## src/rtl/inst_fetcher_pkg.sv

```systemverilog
// inst_fetcher_pkg: shared configuration and types for the fetch stage.
//   XLEN             - instruction / address word width (32).
//   DEFAULT_DEPTH    - default instruction-queue depth.
//   DEFAULT_RESET_PC - default fetch address after reset.
//   fetch_state_e    - memory-handshake FSM states.
//   fetch_entry_t    - one queue entry: {pc, inst}.
//   word_align()     - clears the byte-offset bits of an address.
package inst_fetcher_pkg;

  localparam int              XLEN             = 32;
  localparam int              DEFAULT_DEPTH    = 4;
  localparam logic [XLEN-1:0] DEFAULT_RESET_PC = 32'h0000_0000;

  typedef enum logic [1:0] {
    S_IDLE    = 2'd0,  // no request outstanding
    S_WAIT    = 2'd1,  // request outstanding, its data will be queued
    S_DISCARD = 2'd2   // request outstanding, its data is stale (jump seen)
  } fetch_state_e;

  typedef struct packed {
    logic [XLEN-1:0] pc;
    logic [XLEN-1:0] inst;
  } fetch_entry_t;

  function automatic logic [XLEN-1:0] word_align(input logic [XLEN-1:0] addr);
    return {addr[XLEN-1:2], 2'b00};
  endfunction

endpackage

```

## src/rtl/inst_fetcher_queue.sv

```systemverilog
// inst_queue: circular FIFO of {pc, inst} entries between fetch and issue.
//   clk, rst    - clock and asynchronous active-low reset.
//   push        - write push_entry at the tail.
//   pop         - drop the head entry.
//   flush       - empty the queue; overrides push and pop in the same cycle.
//   push_entry  - entry to write.
//   head_entry  - combinational read of the head (zero while empty).
//   count       - number of valid entries (0..DEPTH).
// DEPTH must be a power of two so the pointers wrap by plain overflow.
module inst_queue
  import inst_fetcher_pkg::*;
#(
  parameter int DEPTH = DEFAULT_DEPTH
) (
  input  logic                   clk,
  input  logic                   rst,
  input  logic                   push,
  input  logic                   pop,
  input  logic                   flush,
  input  fetch_entry_t           push_entry,
  output fetch_entry_t           head_entry,
  output logic [$clog2(DEPTH):0] count
);

  localparam int PTR_W = $clog2(DEPTH);
  localparam int CNT_W = PTR_W + 1;

  fetch_entry_t     storage [DEPTH];
  logic [PTR_W-1:0] head_reg;
  logic [PTR_W-1:0] tail_reg;
  logic [CNT_W-1:0] count_reg;
  logic             push_ok;
  logic             pop_ok;

  assign push_ok = push && !flush;
  assign pop_ok  = pop && !flush && (count_reg != '0);

  // Storage carries no reset; emptiness is tracked by count_reg alone.
  always_ff @(posedge clk) begin
    if (push_ok) begin
      storage[tail_reg] <= push_entry;
    end
  end

  always_ff @(posedge clk or negedge rst) begin
    if (!rst) begin
      head_reg  <= '0;
      tail_reg  <= '0;
      count_reg <= '0;
    end else if (flush) begin
      head_reg  <= '0;
      tail_reg  <= '0;
      count_reg <= '0;
    end else begin
      if (push_ok) tail_reg <= tail_reg + 1'b1;
      if (pop_ok)  head_reg <= head_reg + 1'b1;
      count_reg <= count_reg + CNT_W'(push_ok) - CNT_W'(pop_ok);
    end
  end

  // Stale storage is never shown: an empty queue presents zeros.
  assign head_entry = (count_reg != '0) ? storage[head_reg] : '0;
  assign count      = count_reg;

endmodule

```

## src/rtl/inst_fetcher.sv

```systemverilog
// inst_fetcher: fetch stage. Requests aligned words from memory with a
// single outstanding request, queues {pc, inst} pairs and presents the
// queue head to Issue. Redirects on jump_enable; prediction is pc+4.
//   clk, rst       - clock and asynchronous active-low reset.
//   rdy            - global ready; all state holds while low.
//   jump_enable    - redirect and flush strobe.
//   jump_pc        - redirect target (byte offset bits ignored).
//   issue_stall    - Issue cannot take the head this cycle.
//   inst_valid     - queue head valid.
//   inst_to_issue  - head instruction word.
//   pc_to_issue    - head pc.
//   mem_req        - registered fetch request.
//   mem_addr       - registered, word-aligned fetch address.
//   mem_done       - one-cycle strobe: mem_data answers the current request.
//   mem_data       - fetched word.
module inst_fetcher
  import inst_fetcher_pkg::*;
#(
  parameter int              DEPTH    = DEFAULT_DEPTH,
  parameter logic [XLEN-1:0] RESET_PC = DEFAULT_RESET_PC
) (
  input  logic            clk,
  input  logic            rst,
  input  logic            rdy,
  input  logic            jump_enable,
  input  logic [XLEN-1:0] jump_pc,
  input  logic            issue_stall,
  output logic            inst_valid,
  output logic [XLEN-1:0] inst_to_issue,
  output logic [XLEN-1:0] pc_to_issue,
  output logic            mem_req,
  output logic [XLEN-1:0] mem_addr,
  input  logic            mem_done,
  input  logic [XLEN-1:0] mem_data
);

  localparam int CNT_W = $clog2(DEPTH) + 1;

  fetch_state_e    state_reg, state_next;
  logic [XLEN-1:0] fetch_pc_reg, fetch_pc_next;
  logic [XLEN-1:0] mem_addr_reg, mem_addr_next;
  logic            mem_req_reg, mem_req_next;

  logic [CNT_W-1:0] count;
  logic [CNT_W-1:0] count_next;
  logic             push;
  logic             pop;
  logic             flush;
  logic             has_space;
  fetch_entry_t     push_entry;
  fetch_entry_t     head_entry;

  assign inst_valid = (count != '0);
  assign flush      = rdy && jump_enable;
  assign pop        = rdy && inst_valid && !issue_stall && !jump_enable;
  assign push       = rdy && !jump_enable && (state_reg == S_WAIT) && mem_done;
  assign push_entry = '{pc: fetch_pc_reg, inst: mem_data};

  // Occupancy after this cycle's push/pop. A request is only launched when
  // this leaves a free slot, so the returning word can always be queued.
  always_comb begin
    count_next = count;
    if (flush) begin
      count_next = '0;
    end else begin
      count_next = count + CNT_W'(push) - CNT_W'(pop);
    end
  end

  assign has_space = (count_next < CNT_W'(DEPTH));

  inst_queue #(
    .DEPTH (DEPTH)
  ) u_queue (
    .clk        (clk),
    .rst        (rst),
    .push       (push),
    .pop        (pop),
    .flush      (flush),
    .push_entry (push_entry),
    .head_entry (head_entry),
    .count      (count)
  );

  always_comb begin
    state_next    = state_reg;
    fetch_pc_next = fetch_pc_reg;
    mem_req_next  = mem_req_reg;
    mem_addr_next = mem_addr_reg;
    if (rdy) begin
      if (jump_enable) begin
        fetch_pc_next = word_align(jump_pc);
        case (state_reg)
          S_IDLE: state_next = S_IDLE;
          S_WAIT, S_DISCARD: begin
            // The in-flight word is stale. If it lands this very cycle the
            // request is over; otherwise keep mem_req up and drop it later.
            if (mem_done) begin
              mem_req_next = 1'b0;
              state_next   = S_IDLE;
            end else begin
              state_next = S_DISCARD;
            end
          end
          default: state_next = S_IDLE;
        endcase
      end else begin
        case (state_reg)
          S_IDLE: begin
            if (has_space) begin
              mem_req_next  = 1'b1;
              mem_addr_next = fetch_pc_reg;
              state_next    = S_WAIT;
            end
          end
          S_WAIT: begin
            if (mem_done) begin
              fetch_pc_next = fetch_pc_reg + 32'd4;
              if (has_space) begin
                // Back-to-back: next request goes out with the push.
                mem_addr_next = fetch_pc_reg + 32'd4;
              end else begin
                mem_req_next = 1'b0;
                state_next   = S_IDLE;
              end
            end
          end
          S_DISCARD: begin
            if (mem_done) begin
              mem_req_next = 1'b0;
              state_next   = S_IDLE;
            end
          end
          default: state_next = S_IDLE;
        endcase
      end
    end
  end

  always_ff @(posedge clk or negedge rst) begin
    if (!rst) begin
      state_reg    <= S_IDLE;
      fetch_pc_reg <= word_align(RESET_PC);
      mem_req_reg  <= 1'b0;
      mem_addr_reg <= '0;
    end else begin
      state_reg    <= state_next;
      fetch_pc_reg <= fetch_pc_next;
      mem_req_reg  <= mem_req_next;
      mem_addr_reg <= mem_addr_next;
    end
  end

  assign mem_req       = mem_req_reg;
  assign mem_addr      = mem_addr_reg;
  assign inst_to_issue = head_entry.inst;
  assign pc_to_issue   = head_entry.pc;

endmodule

```

## config.mk

```make
export PLATFORM = asap7
export DESIGN_NAME = inst_fetcher
export DESIGN_NICKNAME = d
export VERILOG_FILES = /design/src/rtl/inst_fetcher_pkg.sv /design/src/rtl/inst_fetcher_queue.sv /design/src/rtl/inst_fetcher.sv
export SDC_FILE = /design/constraint.sdc
export NUM_CORES = 1
export LEC_CHECK = 0
export BUFFER_PORTS_ARGS = -buffer_cell BUFx2_ASAP7_75t_R
export CAP_MARGIN = 20
export CORE_ASPECT_RATIO = 0.7
export CORE_MARGIN = 1
export CORE_UTILIZATION = 41
export CORNER = TC
export DETAILED_ROUTE_END_ITERATION = 8
export SYNTH_ARGS = -nofsm -noshare
export SYNTH_HDL_FRONTEND = slang
export SYNTH_HIERARCHICAL = 1
export SYNTH_MINIMUM_KEEP_SIZE = 0
export SYNTH_SLANG_ARGS = --single-unit
```

## constraint.sdc

```tcl
# times in ps, capacitances in fF
create_clock -name clk -period 420 [get_ports clk]
set_input_delay 21 -clock clk [delete_from_list [all_inputs] [get_ports clk]]
set_output_delay 21 -clock clk [all_outputs]
set_load 3 [all_outputs]
```

# Word level (Yosys, flattened, before mapping)
# Memories as Yosys holds them, arrays and structs flattened.
# Index checks and enable logic that the tools add are counted.
word_totals:
  regBits: 74
  ramBits: 256
  input_bits: 70
  word_cells: 84
  n_memories: 1
memory_table:
  columns: ["name", "depth", "width", "rd", "rd_ports_with_merged_regs", "wr", "line_no", "text"]
  rows:
  - ["u_queue.storage", 4, 64, 1, 0, 1, "inst_fetcher_queue.sv:28", "fetch_entry_t storage [DEPTH];"]
op_classes:
  addsub: 7
  order_cmp: 1
  n_eq_ne: 10
  mux: 31
  bitwise: 1
  reduce_logical: 26
op_table:
  columns: ["cell", "count"]
  rows:
  - ["32-bit 2-to-1 mux", 6]
  - ["64-bit 2-to-1 mux", 1]
  - ["32-bit case mux with 2 select lines", 1]
  - ["32-bit by 3-bit adder with 32-bit output, second input constant", 1]
  - ["2-bit 2-to-1 mux", 11]
  - ["3-bit != test, second input constant", 4]
  - ["6-bit AND reduction", 2]
  - ["1-bit logical AND", 10]
  - ["2-bit nonzero test", 5]
  - ["1-bit 2-to-1 mux", 8]
  - ["3-bit by 1-bit adder with 3-bit output", 2]
  - ["3-bit 2-to-1 mux", 2]
  - ["2-bit != test, second input constant", 3]
  - ["2-bit case mux with 3 select lines", 1]
  - ["3-bit by 1-bit subtractor with 3-bit output", 2]
  - ["5-bit AND reduction", 1]
  - ["2-bit by 1-bit adder with 2-bit output, second input constant", 2]
  - ["4-bit nonzero test", 1]
  - ["1-bit logical NOT", 3]
  - ["3-bit less-than comparator, second input constant", 1]
  - ["1-bit case mux with 3 select lines", 1]
  - ["3-bit AND reduction", 1]
  - ["3-bit nonzero test", 1]
  - ["2-bit by 1-bit equality test with 1-bit output, second input constant", 1]
  - ["other kinds (5)", 5]

# Depth between registers and ports, before layout
# Gate-level depths: netlist (run 1).
depth:
  depth_word: 12
  mapped_depth: 13
  depth_no_buf: 9

# Modules after synthesis
# The synthesis (run 1) kept the hierarchy.
by_module_without_submodules:
  columns: ["mod", "instances", "cells_per_inst", "area_per_inst_um2"]
  rows:
  - ["inst_queue", 1, 1559, 193.025]
  - ["inst_fetcher", 1, 466, 61.761]

# Least setup slack after synthesis (run 1)
# OpenSTA, ideal clock, no wires.
synth_timing:
  kind: "reg2reg"
  from: "register state_reg[0]"
  to: "register u_queue.count_reg[2], in the netlist u_queue/count[2]"
  setup_time_ps: 18.7
  arrival_time_ps: 432.7
  t_required_ps: 401.3
  path_slack_ps: -31.4
  stages_incl_launch_ff: 13
  cell_sequence: "DFFASRHQNx1 > INVx1 > AND5x1 > BUFx3 > BUFx2 > BUFx6f > BUFx3 > XNOR2x2 > OR3x1 > FAx1 > XNOR2x2 > XNOR2x2 > AND2x2"
synth_via:
  elab_chain_len: 7
synth_rtl:
  columns: ["element", "line_no", "text"]
  rows:
  - ["start: declaration", "inst_fetcher.sv:39", "fetch_state_e state_reg, state_next;"]
  - ["start signal: assignment", "inst_fetcher.sv:147", "state_reg <= state_next;"]
  - ["2-bit by 1-bit equality test with 1-bit output", "inst_fetcher.sv:56", "assign push = rdy && !jump_enable && (state_reg == S_WAIT) && mem_done;"]
  - ["1-bit logical AND (2 in a row)", "inst_fetcher.sv:56", null]
  - ["via push", "inst_fetcher.sv:46", "logic push;"]
  - ["1-bit logical AND", "inst_fetcher_queue.sv:35", "assign push_ok = push && !flush;"]
  - ["3-bit by 1-bit adder with 3-bit output", "inst_fetcher_queue.sv:57", "count_reg <= count_reg + CNT_W'(push_ok) - CNT_W'(pop_ok);"]
  - ["3-bit by 1-bit subtractor with 3-bit output", "inst_fetcher_queue.sv:57", null]
  - ["3-bit 2-to-1 mux", "inst_fetcher_queue.sv:50", "end else if (flush) begin"]
  - ["end signal: assignment", "inst_fetcher_queue.sv:57", null]
  - ["end: declaration", "inst_fetcher_queue.sv:31", "logic [CNT_W-1:0] count_reg;"]
# The timed path passes the listed nets, and every way through them passes these cells.
# A chain may end at the register's enable or synchronous reset.

# Worst setup path in the final report (run 1)
layout_timing:
  from: "register u_queue.head_reg[0]"
  to: "output port inst_to_issue[31]"
layout_via:
  elab_chain_len: 2
layout_rtl:
  columns: ["element", "line_no", "text"]
  rows:
  - ["start: declaration", "inst_fetcher_queue.sv:29", "logic [PTR_W-1:0] head_reg;"]
  - ["start signal: assignment", "inst_fetcher_queue.sv:56", "if (pop_ok) head_reg <= head_reg + 1'b1;"]
  - ["memory read 4 x 64 bit", null, null]
  - ["64-bit 2-to-1 mux", "inst_fetcher_queue.sv:62", "assign head_entry = (count_reg != '0) ? storage[head_reg] : '0;"]
  - ["end: declaration", "inst_fetcher.sv:29", "output logic [XLEN-1:0] inst_to_issue,"]
# Every way passes these cells.

==> metrics.cfg, run 1 <==
[drt]
drt-initial-drc-count = 538
wire_per_inst_microns = 2.51
detail-route-antenna-nets = 0
drc = 0
avgViaCountPerCell = 7.90
routed_wirelength_microns = 6450
route.vias.total = 20200
drtPass1Iterations = 4

[global_route]
grt.overflow.total = 0
grt_pass1_vias = 18200
grt_util_m2_pct = 26.1
grt_use_m4_pct = 1.97
grt-busiest-layer = M2
gr-usage-all-layers_pct = 10.3
grt_start_max_net_pins = 139
m3_usage_pct = 20.3
grt_pass1_wl_microns = 9770

[floorplan]
num_io_pins = 168
dieArea_sq_um = 727
initial_utilization_pct = 41.7
num_rows = 76
chipHeight_microns = 22.9
die-width_microns = 31.8
core_sq_um = 611

[cts]
clockRootBuffer = BUFx8
clk_path_buf_depth = 3
cts_sinks = 326
cts_setup_buffers = 0
insertion_delay_ps = 93
cts_tree = built
cts_buffers = 19
clk_pin_slew_worst_paths_ps = 21
htreeDepth = 1

[synthesis]
synth_ff_type = DFFHQNx1
ys_top_cells_by_area = DFFHQNx1 (29%), DFFASRHQNx1 (10%), AO21x2 (6.7%), OA211x2 (6.0%), INVx1 (5.7%)
syn-cell-area_sq_um = 255
ys_seq_area_share_pct = 39.7
yosys.cell_types.count = 51
synth_area_leader_cell = DFFHQNx1
ys_ff_latch = 326
yosysWarnings = 33
async_flop_share_pct = 21.5
syn_inst = 2025
synth.top_cell.area_share_pct = 29.3
syn_area_per_cell_sq_um = 0.126

[timing]
finalCriticalPeriod_ps = 420
setup_violations = 0
drv_slew = 0
hold_viol = 0
rsz0062_at_grt = false
tightest_slew_ps = 263
relSlewSlack_pct = 17.8
max_freq_mhz = 2380
layout_setup_ws_ps = 0.468
whs_ps = 3.51
clock_skew_ps = 9.60
post-route-period-util_pct = 99.9
tns_ps = 0

[placed_design]
dp_slack_ps = 42.0
dp.cells = 2310
io_buffers = 163
dp_hpwl_microns = 3700
place_area_sq_um = 262
globalplace.congestion = 0.558

[final_layout]
largest_register_ff_count = 256
layout-drive-gt1-share_pct = 38.5
final_cells = 2564
insertedDiodeCount = 0
final_area_sq_um = 286
nets = 2432
fillCellCount = 3176
syn_to_final_growth_pct = 12.4

[critical_path]
cp.arrival_ps = 399
startpoint_type = flop
reg2reg_depth = 7
path_class = flop to primary output
endpoint_kind = primary output
crit_required_ps = 399
critPathMaxFanout = 87

[power_and_ir_drop]
power_frac_seq_pct = 39.7
power.internal_mw = 2.23
power_density_nw_per_um2 = 11800
leakagePower_nw = 260
comb_power_share_pct = 39.2
switching_share_pct = 34.1
ir_drop_mv = 5.13
power_frac_clock_pct = 21.1
switching_power_mw = 1.15

[worst_hold_path]
hold_path_depth = 5
hp-class = primary input to flop

[run_status]
run_status = complete, no violations

[job]
drv_cap = 0

[cells by family after synthesis]
logic type	Yosys count	synth area share [%]
compound gates	623	25.7
xor+xnor	22	1.40
fa+ha+maj	1	0.0801
buf+inv	533	13.3
flops	326	39.7
other cells	3	0.0515
simple gates	517	19.7
[path summary, 6_finish.rpt]
check,start,endpoint,slack (ps)
setup / recovery,u_queue/head_reg[0],inst_to_issue[31],0.5
hold / removal,mem_data[7],u_queue/storage[3][7],4
setup reg to reg,fetch_pc_reg[5],fetch_pc_reg[23],18
hold reg to reg,u_queue/storage[2][39],u_queue/storage[2][39],54
max in group asynchronous,rst,u_queue/tail_reg[1],353
min in group asynchronous,rst,mem_addr[17],13
[metal layers]
layer / wire [microns] / vias to the layer above
M1: - / 7600
M2: 2590 / 11100
M3: 3040 / 1322
M4: 635 / 178
M5: 182 / 2
M6: 0 / 0
M7: 0 / -
[layout make-up]
| class | instances | area (sq um) | share of cell area (%) |
|---|---|---|---|
| Clock inverter | 6 | 0.846 | 0.295 |
| Multi-Input combinational cell | 1163 | 120 | 41.8 |
| Timing Repair Buffer | 434 | 33.4 | 11.7 |
| Sequential cell | 326 | 101 | 35.3 |
| Tie cell | 80 | 3.50 | 1.22 |
| Clock buffer | 27 | 7.28 | 2.54 |
| Tap cell | 191 | 5.57 | 1.94 |
| Inverter | 337 | 14.9 | 5.19 |
[cells in the mapped netlist (all sizes together), types with 3 or more instances]
master and count:
OA21 84, NAND2 138, OA211 130, AND3 80, AND4 135, XNOR2 22, OR5 5, INV 337
BUF 196, NOR3 3, AO21 326, OAI21 25, AND5 67, AND2 18, AO22 10, OR2 5
OR4 20, AO32 11, DFFASRHQN 70, NOR2 14, DFFHQN 256, AOI21 17, OR3 30, AO222 5
AO221 6
[power by group through the flow]
stage | logic (mW) | clock network, mW | registers, mW
after floorplan | 1.04 | 0 | 1.36
after global placement | 1.28 | 0 | 1.37
after detailed placement | 1.28 | 0 | 1.37
after CTS | 1.32 | 0.722 | 1.34
after global routing | 1.39 | 0.749 | 1.35
final | 1.32 | 0.714 | 1.34
[placed cells by master, fill, tap and decap left out, drive strengths merged, types with 10 or more instances in the layout]
cell type | netlist | routed
XNOR2 | 22 | 22
DFFHQN | 256 | 256
AND4 | 135 | 135
OR4 | 20 | 20
TIELO | 1 | 10
TIEHI | 2 | 70
OR3 | 30 | 30
DFFASRHQN | 70 | 70
INV | 337 | 342
NOR2 | 14 | 14
OA211 | 130 | 130
AO21 | 326 | 326
OAI21 | 25 | 25
AO32 | 11 | 11
AND5 | 67 | 67
AO22 | 10 | 10
AND3 | 80 | 80
BUF | 196 | 461
NAND2 | 138 | 138
AOI21 | 17 | 17
OA21 | 84 | 84
AND2 | 18 | 18
[per-stage QoR]
stage / power, mW / utilization [%]
floorplan: 2.40 / -
global placement: 2.65 / 42.9
detailed placement: 2.65 / 42.9
CTS: 3.39 / 46.8
global route: 3.49 / 46.9
finish: 3.38 / 46.9
[critical path, cell delays in order (launching register included)]
cell and delay, ps:
DFFASRHQNx1 60, BUFx6f 34, BUFx10 46, NAND2x1 37, OA211x2 32, OA21x2 23, BUFx2 25
[timing repair]
item | in CTS | in global routing
endpoints found under the hold margin | 196 | 6
gates resized for setup | 0 | 1
setup endpoints to repair | 0 | 7
hold buffers | 216 | 5
Note: power is estimated with default switching activity, not from simulation.
==> run 2, diff against run 1 <==
--- a/config.mk
+++ b/config.mk
@@ -12,6 +12,7 @@
 export CORE_UTILIZATION = 41
 export CORNER = TC
 export DETAILED_ROUTE_END_ITERATION = 8
+export GPL_TIMING_DRIVEN = 0
 export SYNTH_ARGS = -nofsm -noshare
 export SYNTH_HDL_FRONTEND = slang
 export SYNTH_HIERARCHICAL = 1
==> run 2 against run 1 <==
Compared with the run above:
- global-route usage rose by 1.1 points
- sequential power barely moved
- sequential share of layout area fell by 1.2 points
- core utilization rose by 1.6 points
- cell count rose by 3.6%
- register-to-register slack got worse by 8 ps
- first-iteration DRC count fell by 20%
- die area did not move
- via count rose by 3.4%
- worst hold slack improved by 0.65 ps
- combinational power rose by 6%
- largest power group is now combinational cells
==> metrics.cfg, run 2 (synthesized netlist as in run 1, its figures left out) <==
[run_status]
run_status = complete, no violations

[cts]
htreeDepth = 1
clk_path_buf_depth = 3
insertion_delay_ps = 89
cts_buffers = 19
cts_tree = built
cts_sinks = 326
clockRootBuffer = BUFx8
clk_pin_slew_worst_paths_ps = 18

[final_layout]
largest_register_ff_count = 256
layout-drive-gt1-share_pct = 40.8
insertedDiodeCount = 0
final_area_sq_um = 296
nets = 2525
layout_commonest_cell = BUFx2
fillCellCount = 3245
final_cell_mix = BUFx2 (444), INVx1 (331), DFFHQNx1 (256)
syn_to_final_growth_pct = 16.2
final_core_util_pct = 48.5
final_cells = 2656

[placed_design]
dp_slack_ps = -54.4
dp_hpwl_microns = 5250
place_area_sq_um = 277
dp.cells = 2458
io_buffers = 162
globalplace.congestion = 0.579

[timing]
tns_ps = 0
hold_viol = 0
drv_slew = 0
rsz0062_at_grt = false
whs_ps = 4.15
post-route-period-util_pct = 97.7
max_freq_mhz = 2440
clock_skew_ps = 9.20
tightest_slew_ps = 126
finalCriticalPeriod_ps = 411
relSlewSlack_pct = 60.7
layout_setup_ws_ps = 9.48
setup_violations = 0

[job]
drv_cap = 0

[floorplan]
chipHeight_microns = 22.9
die-width_microns = 31.8
num_rows = 76
num_io_pins = 168
core_sq_um = 611
initial_utilization_pct = 41.7
dieArea_sq_um = 727

[critical_path]
crit_path_cell_trace = INVx2 -> AND5x2 -> BUFx6f -> BUFx6f -> BUFx12f -> XNOR2x2 -> OR3x1 -> FAx1 -> XNOR2x2 -> XNOR2x2 -> AND2x2
critPathMaxFanout = 19
crit_required_ps = 486
cp_common_cell = XNOR2x2
crit_start = state_reg[0]
r2r_start = state_reg[0]
endpoint_kind = flop
cp.arrival_ps = 477
path_class = flop to flop
cp_slowest_cell = DFFASRHQNx1
startpoint_type = flop
slowest_delay_ps = 67

[global_route]
grt_pass1_wl_microns = 10500
grt.overflow.total = 0
grt_start_max_net_pins = 25
gr-usage-all-layers_pct = 11.4
grt_pass1_vias = 18600

[power_and_ir_drop]
leakagePower_nw = 283
power.total_mw = 3.41
power_density_nw_per_um2 = 11500
ir_drop_mv = 4.01

[drt]
drtPass1Iterations = 4
drt-initial-drc-count = 431
routed_wirelength_microns = 7120
avgViaCountPerCell = 7.88
route.vias.total = 20900
detail-route-antenna-nets = 0
wire_per_inst_microns = 2.68
drc = 0

[worst_hold_path]
hp-class = primary input to flop
hp-start = mem_data[17]

==> run 2: changes by cell type in the layout (fill, tap and decap cells not counted), sizes merged <==
cell / previous run / this run
CKINVDC: 1 / 0
BUF: 461 / 553
INV: 342 / 343
==> run 2: area by class of cell <==
class / count / area, sq um / area share [%]
Buffer: 195 / 19.3 / 6.50
Tap cell: 191 / 5.57 / 1.88
Clock inverter: 6 / 0.452 / 0.153
Tie cell: 80 / 3.50 / 1.18
Clock buffer: 26 / 6.62 / 2.24
Multi-Input combinational cell: 1163 / 120 / 40.4
Sequential cell: 326 / 101 / 34.2
Inverter: 337 / 14.9 / 5.02
Timing Repair Buffer: 332 / 24.9 / 8.42
==> run 2: power by group <==
part           internal [mW]  switching [mW]
combinational          0.671           0.733
sequential              1.22           0.125
clock                  0.334           0.331
total                   2.22            1.19
==> run 2: final timing paths <==
check,cells past startpoint,slack (ps),endpoint
worst max-delay path,11,9,u_queue/count[2]
worst min-delay path,5,4,u_queue/storage[2][17]
worst max register to register,11,9,u_queue/count[2]
worst min register to register,1,55,u_queue/storage[0][39]
max in group asynchronous,9,271,mem_addr[12]
min in group asynchronous,6,7,fetch_pc_reg[31]
==> run 2: layer usage <==
layer  routed length, microns  vias to the layer above  global-route usage, %
M2                       3130                    11500                   31.4
M4                        736                      186                   2.09
M3                       3060                     1458                   20.5
M1                          -                     7786                      -
M5                        196                        0                   1.99
M7                          0                        -                      0
M6                          0                        0                      0
==> run 2: critical path, delay by kind of cell, from the launching register on <==
family,cells,cell delay [ps]
and+or+nand+nor,3,89
buffers and inverters,4,92
DFF,1,67
adders and majority gates,1,28
xor gates and xnor gates,3,106
==> run 2: timing repair <==
item / in CTS / in global routing
setup endpoints to repair: 1 / 1
setup buffers: 3 / 1
hold buffers: 161 / 2
endpoints found under the hold margin: 194 / 2
pin swaps: 0 / 0
resized for setup: 2 / 1
